### config.mk
export PLATFORM = ihp-sg13g2
export DESIGN_NAME = fetch_branch_sequencer
export DESIGN_NICKNAME = d
export VERILOG_FILES = /design/src/rtl/fetch_branch_sequencer.sv
export SDC_FILE = /design/constraint.sdc
export NUM_CORES = 1
export LEC_CHECK = 0
export ABC_AREA = 1
export BUFFER_PORTS_ARGS = -buffer_cell sg13g2_buf_2
export CORE_MARGIN = 22
export CORE_UTILIZATION = 53
export DETAILED_ROUTE_END_ITERATION = 10
export PLACE_DENSITY_LB_ADDON = 0.12
export SETUP_SLACK_MARGIN = 0.02
export SYNTH_ARGS = -nofsm -noshare
export SYNTH_HDL_FRONTEND = slang
export SYNTH_SLANG_ARGS = --single-unit
### constraint.sdc
create_clock -name CLK -period 2.4 [get_ports CLK]
set_input_delay 0.12 -clock CLK [delete_from_list [all_inputs] [get_ports CLK]]
set_output_delay 0.12 -clock CLK [all_outputs]
set_load 0.05 [all_outputs]
### src/rtl/fetch_branch_sequencer.sv
`default_nettype none
// ============================================================================
// Module   : fetch_branch_sequencer
// Brief    : Multi-cycle fetch/decode/branch sequencer owning PC and IR for
//            the 16-bit accumulator processor.
// Revision : 1.0 - initial release
// ============================================================================
module fetch_branch_sequencer #(
    parameter logic [15:0] RESET_PC      = 16'h0000,
    parameter logic [15:0] PC_STEP       = 16'd2,
    parameter int          FETCH_TIMEOUT = 15
) (
    input  logic        CLK,
    input  logic        RST_N,
    input  logic        RUN,
    output logic        MEM_REQ,
    output logic [15:0] MEM_ADDR,
    input  logic [15:0] MEM_RDATA,
    input  logic        MEM_ACK,
    output logic [15:0] IR,
    input  logic [15:0] SEOUT,
    input  logic        ACC_ZERO,
    input  logic        ACC_NEG,
    output logic        EX_START,
    input  logic        EX_DONE,
    output logic [15:0] PC,
    output logic        BRANCH_TAKEN,
    output logic        FAULT,
    output logic        BUSY
);

    localparam logic [7:0] C_TO_LAST = 8'(FETCH_TIMEOUT - 1);

    typedef enum logic [2:0] {
        S_IDLE    = 3'd0,
        S_FETCH   = 3'd1,
        S_DECODE  = 3'd2,
        S_EXEC    = 3'd3,
        S_WAIT_EX = 3'd4
    } state_t;

    state_t      r_state;
    state_t      w_next;
    logic [15:0] r_pc;
    logic [15:0] r_ir;
    logic        r_fault;
    logic [7:0]  r_cnt;

    logic        w_cond;
    logic        w_timeout;
    logic        w_mem_req;
    logic        w_ex_start;
    logic        w_br_taken;

    always_comb begin
        w_cond = 1'b0;
        case (r_ir[14:13])
            2'b00:   w_cond = 1'b1;
            2'b01:   w_cond = ACC_ZERO;
            2'b10:   w_cond = ACC_NEG;
            default: w_cond = ~ACC_ZERO;
        endcase
    end

    // Last permitted FETCH cycle without an ack
    assign w_timeout = (r_cnt == C_TO_LAST);

    always_comb begin
        w_next     = r_state;
        w_mem_req  = 1'b0;
        w_ex_start = 1'b0;
        w_br_taken = 1'b0;
        case (r_state)
            S_IDLE: begin
                if (RUN && !r_fault) w_next = S_FETCH;
            end
            S_FETCH: begin
                w_mem_req = 1'b1;
                if (MEM_ACK)        w_next = S_DECODE;
                else if (w_timeout) w_next = S_IDLE;
            end
            S_DECODE: w_next = S_EXEC;
            S_EXEC: begin
                if (r_ir[15]) begin
                    w_br_taken = w_cond;
                    w_next     = RUN ? S_FETCH : S_IDLE;
                end else begin
                    w_ex_start = 1'b1;
                    w_next     = S_WAIT_EX;
                end
            end
            S_WAIT_EX: begin
                if (EX_DONE) w_next = RUN ? S_FETCH : S_IDLE;
            end
            default: w_next = S_IDLE;
        endcase
    end

    always_ff @(posedge CLK or negedge RST_N) begin
        if (!RST_N) begin
            r_state <= S_IDLE;
            r_pc    <= RESET_PC;
            r_ir    <= 16'h0000;
            r_fault <= 1'b0;
            r_cnt   <= 8'd0;
        end else begin
            r_state <= w_next;
            case (r_state)
                S_FETCH: begin
                    if (MEM_ACK) begin
                        r_ir  <= MEM_RDATA;
                        r_cnt <= 8'd0;
                    end else if (w_timeout) begin
                        r_fault <= 1'b1;
                        r_cnt   <= 8'd0;
                    end else begin
                        r_cnt <= r_cnt + 8'd1;
                    end
                end
                S_EXEC: begin
                    // Branch target is relative to the branch's own address
                    if (r_ir[15]) r_pc <= w_cond ? (r_pc + SEOUT) : (r_pc + PC_STEP);
                end
                S_WAIT_EX: begin
                    if (EX_DONE) r_pc <= r_pc + PC_STEP;
                end
                default: ;
            endcase
        end
    end

    assign MEM_REQ      = w_mem_req;
    assign MEM_ADDR     = r_pc;
    assign IR           = r_ir;
    assign PC           = r_pc;
    assign EX_START     = w_ex_start;
    assign BRANCH_TAKEN = w_br_taken;
    assign FAULT        = r_fault;
    assign BUSY         = (r_state != S_IDLE);

endmodule
`default_nettype wire

# Yosys cells after proc, flatten, opt, wreduce, memory -nomap -nowiden
# Cells that the tools add are included.
dict set report classes {
  n_addsub 3
  n_eq_ne 11
  n_mux 19
  bitwise 2
  reduce_logical 10
}
# op count
set op_table {}
lappend op_table {{2-to-1 mux 16 bit} 3}
lappend op_table {{one-hot mux 16 bit (2 select lines)} 1}
lappend op_table {{adder 16 bit} 1}
lappend op_table {{adder 16 x 2 -> 16 bit (second input constant)} 1}
lappend op_table {{2-to-1 mux 8 bit} 2}
lappend op_table {{2-to-1 mux 3 bit} 5}
lappend op_table {{one-hot mux 3 bit (5 select lines)} 1}
lappend op_table {{AND reduction 3 bit} 3}
lappend op_table {{adder 8 x 1 -> 8 bit (second input constant)} 1}
lappend op_table {{equality test 8 x 4 -> 1 bit (second input constant)} 1}
lappend op_table {{equality test 3 x 2 -> 1 bit (second input constant)} 2}
lappend op_table {{2-to-1 mux 1 bit} 6}
lappend op_table {{!= test 2 bit (second input constant)} 3}
lappend op_table {{equality test 3 x 1 -> 1 bit (second input constant)} 1}
lappend op_table {{equality test 3 bit (second input constant)} 1}
lappend op_table {{logical NOT 3 bit} 1}
lappend op_table {{!= test 3 bit (second input constant)} 1}
lappend op_table {{one-hot mux 1 bit (3 select lines)} 1}
lappend op_table {{nonzero test 3 bit} 1}
lappend op_table {{equality test 2 x 1 -> 1 bit (second input constant)} 1}
lappend op_table {{equality test 2 bit (second input constant)} 1}
lappend op_table {{logical NOT 2 bit} 1}
lappend op_table {{NOT 1 bit} 2}
lappend op_table {{AND reduction 2 bit} 1}
lappend op_table {{other kinds (3)} 3}
dict set report totals {
  reg_bits 44
  inputBits 39
  word_cells 50
}

# Longest topological paths before layout
# Gate-level depths: netlist of the first run.
dict set report logic_depth {
  ltp_word 5
  mapped_depth 23
  mapped_depth_nobuf 23
}

# Least setup slack after synthesis of the first run
# OpenSTA, ideal clock, no wires.
dict set report synth_timing {
  kind {register -> register}
  start {register r_state[0]}
  end {register r_ir[14], in the netlist IR[14]}
  setup_ns 0.121
  arrival_time_ns 1.812
  path_slack_ns 0.467
  path_stages_with_launch 6
  path_buffers 1
  synth_period_minus_slack_ns 1.933
  path_cell_list {dfrbpq_1 inv_1 nor3_1 nand2_1 buf_1 mux2_1}
}
dict set report synth_between {
  elab_chain_len 2
}
# item line_no
set synth_lines {}
lappend synth_lines {{start, declared} 42} ;# state_t r_state;
lappend synth_lines {{start signal, assigned} 107} ;# r_state <= w_next;
lappend synth_lines {{equality test 3 x 1 -> 1 bit} 108} ;# case (r_state)
lappend synth_lines {{AND reduction 2 bit (no source line)} n/a}
lappend synth_lines {{end signal, assigned} 103} ;# r_ir <= 16'h0000;
lappend synth_lines {{end signal, assigned} 111} ;# r_ir <= MEM_RDATA;
lappend synth_lines {{end, declared} 45} ;# logic [15:0] r_ir;
# No other way between the ends.
# A chain may end at the register's enable or synchronous reset.

# Worst setup path after layout of the first run
dict set report layout_timing {
  start {register r_pc[1], in the netlist MEM_ADDR[1]}
  end {register r_pc[15], in the netlist MEM_ADDR[15]}
}
dict set report layout_between {
  elab_chain_len 4
  elab_cells_between_ends 6
  cone_classes {add/sub: 2; mux: 4}
}
# item line_no
set layout_lines {}
lappend layout_lines {{start, declared} 44} ;# logic [15:0] r_pc;
lappend layout_lines {{start signal, assigned} 122} ;# if (r_ir[15]) r_pc <= w_cond ? (r_pc + SEOUT) : (r_pc + PC_STEP);
lappend layout_lines {{start signal, assigned} 125} ;# if (EX_DONE) r_pc <= r_pc + PC_STEP;
lappend layout_lines {{adder 16 x 2 -> 16 bit / adder 16 bit (equally long branches)} {122, 125}}
lappend layout_lines {{2-to-1 mux 16 bit (2 in series)} 122}
lappend layout_lines {{one-hot mux 16 bit (2 select lines) (*)} 108}
# Mark *: on every way between the ends. The rest lies on a longest branch, timed or not. The select of a mux whose other input is x is not followed.

==> results.yml, run 1 <==
sta:
  fmax_ghz: 0.517
  worstMarginPinSlew_ps: 282
  period_minus_slack_ps: 1930
  slew_violations: 0
  drv_fanout: 0
  maxSlewHeadroom: 0.888
  rsz0062_at_grt: "false"
  holdWs_ps: 74.6
  min_period_over_period: 0.805
  finClkSkew_ps: 7.96
  tns_ps: 0
  hold_viol_final: 0
  setup_viol: 0
clock_tree:
  cts_sinks: 44
  cts_buffer_depth: 2
  cts_root_buf: "buf_4"
  cts_resized: 0
  clkTransAtPathRegs_ps: 50
  cts_tree: "done"
  cts_inserted_buffers: 9
  postCtsHoldBufs: 0
  cts_setup_buffers: 0
  htreeDepth: 3
  clock_latency_ps: 230
global_routing:
  grt_usage: 0.0737
  antenna_found_initial: 0
  grt_max_degree: 9
  grt_first_pass_wirelength_mm: 16.4
  grt-ovfl-total: 0
  grt_pass1_vias: 2682
finish:
  multi_input_area_um2: 2480
  area_delta_synth_final_pct: 18.0
  fin_nets: 506
  nFillCells: 496
  utilization: 0.650
  fin_cells: 469
  layout-drive-gt1-share: 0.275
  diodes: 0
  register_area_um2: 2160
yosys:
  synth_top_area_share: 0.423
  synth.most_common_cell: "nand2_1"
  syn_inst: 372
  syn-cell-area_um2: 5100
  seq_area_frac_synth: 0.423
  synth_cell_types: 27
  synth-seq-cells: 44
  synth.area.top_cells: "dfrbpq_1 42%, nand2_1 8.5%, mux2_1 5.7%"
  synthTopCellsByCount: "60 x nand2_1, 49 x inv_1, 44 x dfrbpq_1, 27 x a21oi_1, 22 x nor2_1"
  syn_area_per_cell_um2: 13.7
  syn_nets: 411
  synth-main-ff-cell: "dfrbpq_1"
  yosys_warnings: 1
  synth_top_area_cell: "dfrbpq_1"
drt:
  drtAntennaViolNets: 0
  dr_wl_metal4_um: 286
  routed_wl_mm: 10.5
  avgRoutedWirePerCell_um: 22.4
  drtIter0Drc: 121
  first_pass_iters: 4
  drc: 0
  wl_metal3_mm: 4.84
  wl_metal2_mm: 5.39
  vias_per_cell: 5.53
  via_count: 2592
power:
  p_per_area_nw_per_um2: 675
  leakage_uw: 0.233
  finalPower_uw: 4060
  ir_drop_mv: 8.10
floorplanning:
  initial_core_util: 0.551
  tapCellCount: 0
  num_io_pins: 92
  rows: 25
  die_x_um: 142
  die_y_um: 142
  die_area_um2: 20200
  coreArea_um2: 9250
placed_design:
  globalplace.congestion: 0.566
  dp_cells: 456
  dpl.hpwl_mm: 8.87
  numPortBuffers: 91
setup_path:
  endpoint_kind: "flip-flop"
  start_kind: "flip-flop"
  cp.required_ps: 2510
  path_class: "reg -> reg"
  path_max_fanout: 6
  worstPathArrival_ps: 2050
min_path:
  hp-class: "in -> reg"
run_status:
  outcome: "finished clean"
job:
  maxCapViolCount: 0
## state kept, by name, summed over array words and instances (netlist names)
register,flops
r_state,3
FAULT,1
r_cnt,8
IR,16
MEM_ADDR,16
## cells by family after synthesis
group / Yosys count / share of synthesized area
flip-flops: 44 / 0.423
multiplexers: 16 / 0.0569
buffers and inverters: 75 / 0.0908
AO/OA/AOI/OAI: 59 / 0.110
AND/OR/NAND/NOR: 164 / 0.280
XOR/XNOR: 14 / 0.0399
## layer usage
metal   vias to the layer above  part of all wire  track usage
Metal3                       52              0.46        0.122
Metal2                     1133              0.51        0.180
Metal5                        -                 0            0
Metal1                     1407                 -            -
Metal4                        0             0.027            0
## final timing paths
path                       cells past startpoint                  endpoint  slack [ps]                    start
max                                           21  MEM_ADDR[15]$_DFFE_PN0P_         470  MEM_ADDR[1]$_DFFE_PN0P_
min                                            2         IR[9]$_DFFE_PN0P_          70             MEM_RDATA[9]
max reg2reg                                   21  MEM_ADDR[15]$_DFFE_PN0P_         470  MEM_ADDR[1]$_DFFE_PN0P_
min reg2reg                                    1         FAULT$_DFFE_PN0P_         310        FAULT$_DFFE_PN0P_
max in group asynchronous                      3  MEM_ADDR[15]$_DFFE_PN0P_        1720                    RST_N
min in group asynchronous                      1         IR[2]$_DFFE_PN0P_         120                    RST_N
## cell usage in the layout, fill, tap and decap left out, types with 4 or more instances in the layout
master and count:
buf_2 91, nand2_1 60, inv_1 53, dfrbpq_1 44, a21oi_1 27, nor2_1 22, o21ai_1 21, mux2_1 16
nand3_1 15, buf_1 15, nand2b_1 14, nand2_2 14, nor3_1 10, nor2b_1 9, buf_4 9, xnor2_1 8
a22oi_1 8, xor2_1 6, nor2_2 6, inv_2 4, nand2b_2 4
## critical path, cell delays in order (launching register included)
cell	delay, ps
dfrbpq_1	250
nand2_1	100
nor2_2	90
inv_2	40
nor2_2	60
nand2_1	90
nor2_2	90
inv_1	60
nor2_2	90
inv_1	60
nor3_1	90
inv_1	80
nor2_2	80
inv_2	50
nor2_2	70
inv_2	40
nor3_2	110
nand2_1	90
xor2_1	110
a21oi_1	80
nand2_1	60
nand2_1	30
## layout make-up
class                   count  area share
multi-input cells         253       0.412
flip-flops and latches     44       0.358
repair buffers            106       0.155
inverters                  53      0.0491
clock buffers               9      0.0217
clock inverters             4     0.00362
## metrics by stage
step,cell area (um^2),setup slack [ps]
2_1_floorplan,5100,467
3_3_place_gp,5870,533
3_5_place_dp,5870,487
4_1_cts,6020,468
5_1_grt,6020,190
6_report,6020,467
## power breakdown
part / switching [uW] / total, uW / internal [uW]
clock: 162 / 305 / 143
sequential: 185 / 1610 / 1420
combinational: 1450 / 2150 / 700
(Power assumes the default switching activity.)
==> inputs of run 2 (changes only) <==
- clock period: 2.4 -> 2 ns (I/O delays scaled with it)
==> results.yml, run 2 (same netlist as run 1, synthesis figures left out) <==
floorplanning:
  coreArea_um2: 9250
  initial_core_util: 0.551
  num_io_pins: 92
  die_x_um: 142
  die_area_um2: 20200
  rows: 25
  tapCellCount: 0
  die_y_um: 142
sta:
  period_minus_slack_ps: 1860
  holdWs_ps: 63.4
  min_period_over_period: 0.929
  worst_slack_ps: 142
  tns_ps: 0
  hold_viol_final: 0
  worstMarginPinSlew_ps: 237
  finClkSkew_ps: 6.39
  slew_violations: 0
  maxSlewHeadroom: 0.906
  rsz0062_at_grt: "true"
  drv_fanout: 0
  setup_viol: 0
  fmax_ghz: 0.538
drt:
  wl_metal2_mm: 5.65
  dr_wl_metal4_um: 197
  avgRoutedWirePerCell_um: 21.8
  first_pass_iters: 6
  vias_per_cell: 5.48
  highest-signal-layer: "Metal5"
  drtIter0Drc: 128
  wl_metal3_mm: 4.90
  routed_wl_mm: 10.7
  drc: 0
  drtAntennaViolNets: 0
  via_count: 2705
setup_path:
  endpoint_kind: "flip-flop"
  crit_path_max_incr_delay_ps: 220
  worst_path_most_repeated_cell: "nor2_2"
  start_kind: "flip-flop"
  path_max_fanout: 5
  path_cells: "nand2_2 > nor2_2 > inv_2 > nor2_2 > nand2_2 > nor2_2 > inv_1 > nor2_2 > inv_1 > nor3_2 > inv_1 > nor2_2 > inv_2 > nor2_2 > inv_2 > nor3_2 > nand2_1 > xor2_1 > a21oi_1 > nand2_1 > nand2_1"
  worstPathArrival_ps: 1970
  cp.required_ps: 2110
  path_class: "reg -> reg"
  crit_slowest_cell: "dfrbpq_2"
finish:
  fin_nets: 531
  diodes: 0
  nFillCells: 491
  area_delta_synth_final_pct: 22.2
  final_cell_mix: "91 x buf_2, 57 x nand2_1, 53 x inv_1, 40 x dfrbpq_1, 40 x buf_1"
  layout_commonest_cell: "buf_2"
  layout-drive-gt1-share: 0.279
  utilization: 0.673
global_routing:
  antenna_found_initial: 0
  grt_usage: 0.0710
  grt_first_pass_wirelength_mm: 16.1
  grt_max_degree: 9
  grt_pass1_vias: 2654
  grt-ovfl-total: 0
clock_tree:
  cts_inserted_buffers: 9
  cts_root_buf: "buf_4"
  clock_latency_ps: 230
  htreeDepth: 3
  cts_buffer_depth: 2
  postCtsHoldBufs: 0
  cts_sinks: 44
  cts_tree: "done"
  clkTransAtPathRegs_ps: 50
power:
  swShare: 0.440
  power_frac_comb: 0.537
  p_per_area_nw_per_um2: 798
  leakage_uw: 0.221
  power.internal_uw: 2780
  seqPwrFrac: 0.386
  p_clk_frac: 0.077
  ir_drop_mv: 13.2
  p_sw_uw: 2190
placed_design:
  dpl.hpwl_mm: 8.65
  globalplace.congestion: 0.568
  numPortBuffers: 91
  place_ws_ps: 80.4
run_status:
  outcome: "finished clean"
min_path:
  hp-class: "in -> reg"
job:
  maxCapViolCount: 0
==> run 2: changes by cell type in the layout (fill, tap and decap cells not counted), sizes merged <==
cell  change
buf      +25
==> run 2: path summary, 6_finish.rpt <==
kind | to | cells past startpoint | slack [ps] | from
setup reg to reg | MEM_ADDR[15]$_DFFE_PN0P_ | 21 | 140 | MEM_ADDR[2]$_DFFE_PN0P_
setup / recovery | MEM_ADDR[15]$_DFFE_PN0P_ | 21 | 140 | MEM_ADDR[2]$_DFFE_PN0P_
min in group asynchronous | r_cnt[0]$_DFFE_PN0P_ | 1 | 90 | RST_N
hold / removal | IR[0]$_DFFE_PN0P_ | 2 | 60 | MEM_RDATA[0]
max in group asynchronous | MEM_ADDR[7]$_DFFE_PN0P_ | 3 | 1350 | RST_N
hold reg to reg | FAULT$_DFFE_PN0P_ | 1 | 300 | FAULT$_DFFE_PN0P_
==> run 2: final cells by class <==
class	count	area, um^2	area share
flip-flops and latches	44	2160	0.347
clock inverters	4	21.8	0.00350
repair buffers	131	1120	0.179
inverters	53	296	0.0475
clock buffers	9	131	0.0210
multi-input cells	253	2500	0.402
==> run 2: power by group through the flow <==
stage / combinational, uW / sequential [uW] / clock (uW)
5_1_grt: 2880 / 1960 / 424
2_1_floorplan: 1470 / 2400 / 0
6_report: 2670 / 1920 / 381
3_3_place_gp: 2560 / 1920 / 0
3_5_place_dp: 2590 / 1940 / 0
4_1_cts: 2600 / 1920 / 391
==> run 2: critical path, delay by kind of cell, from the launching register on <==
family / cells / cell delay [ps]
simple gates: 13 / 1010
xor+xnor: 1 / 110
compound gates: 1 / 80
buf+inv: 6 / 340
flops: 1 / 220
==> run 2: routing by layer <==
layer / GRT usage / up-vias
Metal5: 0 / -
Metal4: 0 / 4
Metal3: 0.117 / 55
Metal2: 0.173 / 1197
Metal1: - / 1449
==> run 2: stage by stage <==
| stage | instance area, um^2 | std cells | power (uW) |
|---|---|---|---|
| finish | 6230 | 494 | 4970 |
| global route | 6230 | 494 | 5270 |
| CTS | 6030 | 471 | 4910 |
| detailed placement | 5880 | 458 | 4530 |
| global placement | 5880 | 458 | 4480 |
| floorplan | 5100 | 372 | 3870 |
==> run 2: what timing repair did <==
item	in CTS	in global routing
resized for setup	0	9
hold endpoints to repair	0	0
setup buffers	0	23
endpoints found under the setup margin	0	4
==> inputs of run 3 (changes only) <==
- CORE_UTILIZATION: 53 -> 45
==> results.yml, run 3 (same netlist as run 1, synthesis figures left out) <==
drt:
  via_count: 2777
  drtAntennaViolNets: 0
  avgRoutedWirePerCell_um: 21.6
  drc: 0
  drtIter0Drc: 175
  routed_wl_mm: 11.2
  first_pass_iters: 4
  vias_per_cell: 5.35
global_routing:
  grt_pass1_vias: 2739
  grt_max_degree: 9
  grt-busiest-layer: "Metal2"
  grt_usage: 0.0648
  antenna_found_initial: 0
  grt_first_pass_wirelength_mm: 16.3
  grtUsagemetal4: 0.00334
  grt-ovfl-total: 0
  use_metal3: 0.113
  grtUsagemetal2: 0.147
clock_tree:
  clock_latency_ps: 230
  cts_buffer_depth: 2
  cts_tree: "done"
  cts_sinks: 44
  cts_inserted_buffers: 9
  cts_root_buf: "buf_4"
  clkTransAtPathRegs_ps: 50
  htreeDepth: 3
  postCtsHoldBufs: 0
sta:
  drv_fanout: 0
  min_period_over_period: 0.995
  rsz0062_at_grt: "true"
  finClkSkew_ps: 8.94
  worstMarginPinSlew_ps: 278
  slew_violations: 0
  period_minus_slack_ps: 1990
  maxSlewHeadroom: 0.889
  holdWs_ps: 61.5
  hold_viol_final: 0
  fmax_ghz: 0.502
  setup_viol: 0
finish:
  area_delta_synth_final_pct: 25.9
  diodes: 0
  design_area_um2: 6420
  layout_commonest_cell: "buf_2"
  utilization: 0.593
  nFillCells: 616
  layout-drive-gt1-share: 0.274
  fin_nets: 556
  final_cell_mix: "92 x buf_2, 64 x buf_1, 53 x inv_1, 53 x nand2_1, 40 x dfrbpq_1"
setup_path:
  start_kind: "flip-flop"
  path_max_fanout: 6
  crit_path_max_incr_delay_ps: 230
  worstPathArrival_ps: 2080
  worst_path_most_repeated_cell: "buf_1"
  cp.required_ps: 2090
  crit_slowest_cell: "dfrbpq_2"
  endpoint_kind: "flip-flop"
  path_class: "reg -> reg"
  path_cells: "nor2_2 > o21ai_1 > nand2_2 > nand2_2 > nand2_2 > buf_1 > buf_1 > buf_1 > buf_1 > buf_1 > buf_1 > buf_1 > buf_1 > buf_1 > buf_1 > buf_1 > buf_1 > buf_1 > buf_1 > buf_1 > and2_1 > o21ai_1 > a22oi_1"
floorplanning:
  tapCellCount: 0
  die_y_um: 150
  die_x_um: 150
  num_io_pins: 92
  coreArea_um2: 10800
  initial_core_util: 0.471
  die_area_um2: 22600
  rows: 27
placed_design:
  globalplace.congestion: 0.565
  numPortBuffers: 91
  placed_area_um2: 5890
  dpl.hpwl_mm: 8.62
power:
  p_per_area_nw_per_um2: 795
  leakage_uw: 0.305
  finalPower_uw: 5100
  ir_drop_mv: 12.6
min_path:
  hp-class: "in -> reg"
job:
  maxCapViolCount: 0
run_status:
  outcome: "finished clean"
-- run 3: cell types whose count changed in the layout (fill, tap and decap cells not counted) --
cell / before / now
nor3_1: 9 / 10
nand2_2: 17 / 21
nand2_1: 57 / 53
buf_2: 91 / 92
buf_1: 40 / 64
nor3_2: 2 / 1
-- run 3: power by group --
group	internal, uW	switching [uW]
Clock	171	198
Combinational	979	1830
Sequential	1710	216
Total	2860	2240
-- run 3: worst paths after layout --
check | startpoint | end | slack, ps | cells after the start
max in group asynchronous | RST_N | MEM_ADDR[6]$_DFFE_PN0P_ | 1340 | 3
setup / recovery | MEM_ADDR[1]$_DFFE_PN0P_ | MEM_ADDR[3]$_DFFE_PN0P_ | 10 | 23
hold / removal | MEM_RDATA[1] | IR[1]$_DFFE_PN0P_ | 60 | 2
min in group asynchronous | RST_N | IR[1]$_DFFE_PN0P_ | 120 | 1
setup reg to reg | MEM_ADDR[1]$_DFFE_PN0P_ | MEM_ADDR[3]$_DFFE_PN0P_ | 10 | 23
hold reg to reg | FAULT$_DFFE_PN0P_ | FAULT$_DFFE_PN0P_ | 310 | 1
-- run 3: metrics by stage --
step | cells | setup TNS [ps] | worst slack (ps)
final | 519 | 0 | 9.57
after global routing | 519 | -412 | -152
after CTS | 472 | 0 | 22.3
after detailed placement | 459 | 0 | 28.6
after global placement | 459 | 0 | 92.9
after floorplan | 372 | 0 | 66.6
-- run 3: final cells by class --
| class | instances | area, um^2 | area share |
|---|---|---|---|
| clock inverters | 4 | 21.8 | 0.00339 |
| flip-flops and latches | 44 | 2160 | 0.337 |
| repair buffers | 156 | 1300 | 0.202 |
| multi-input cells | 253 | 2510 | 0.391 |
| clock buffers | 9 | 131 | 0.0204 |
| inverters | 53 | 296 | 0.0461 |
-- run 3: timing repair --
item,4_1_cts,5_1_grt
setup buffers,0,47
endpoints found under the setup margin,0,4
resized for setup,0,13
-- run 3: per-layer routing --
metal / routed length (um) / up-vias
Metal4: 342 / 0
Metal2: 5670 / 1211
Metal1: - / 1504
Metal3: 5210 / 62
Metal5: 0 / -
-- run 3: worst max-delay path, delay by kind of cell, from the launching register on --
kind / cells / cell delay, ps
AOI/OAI and AO/OA: 3 / 300
and+or+nand+nor: 5 / 330
buffers and inverters: 15 / 1000
DFF: 1 / 230
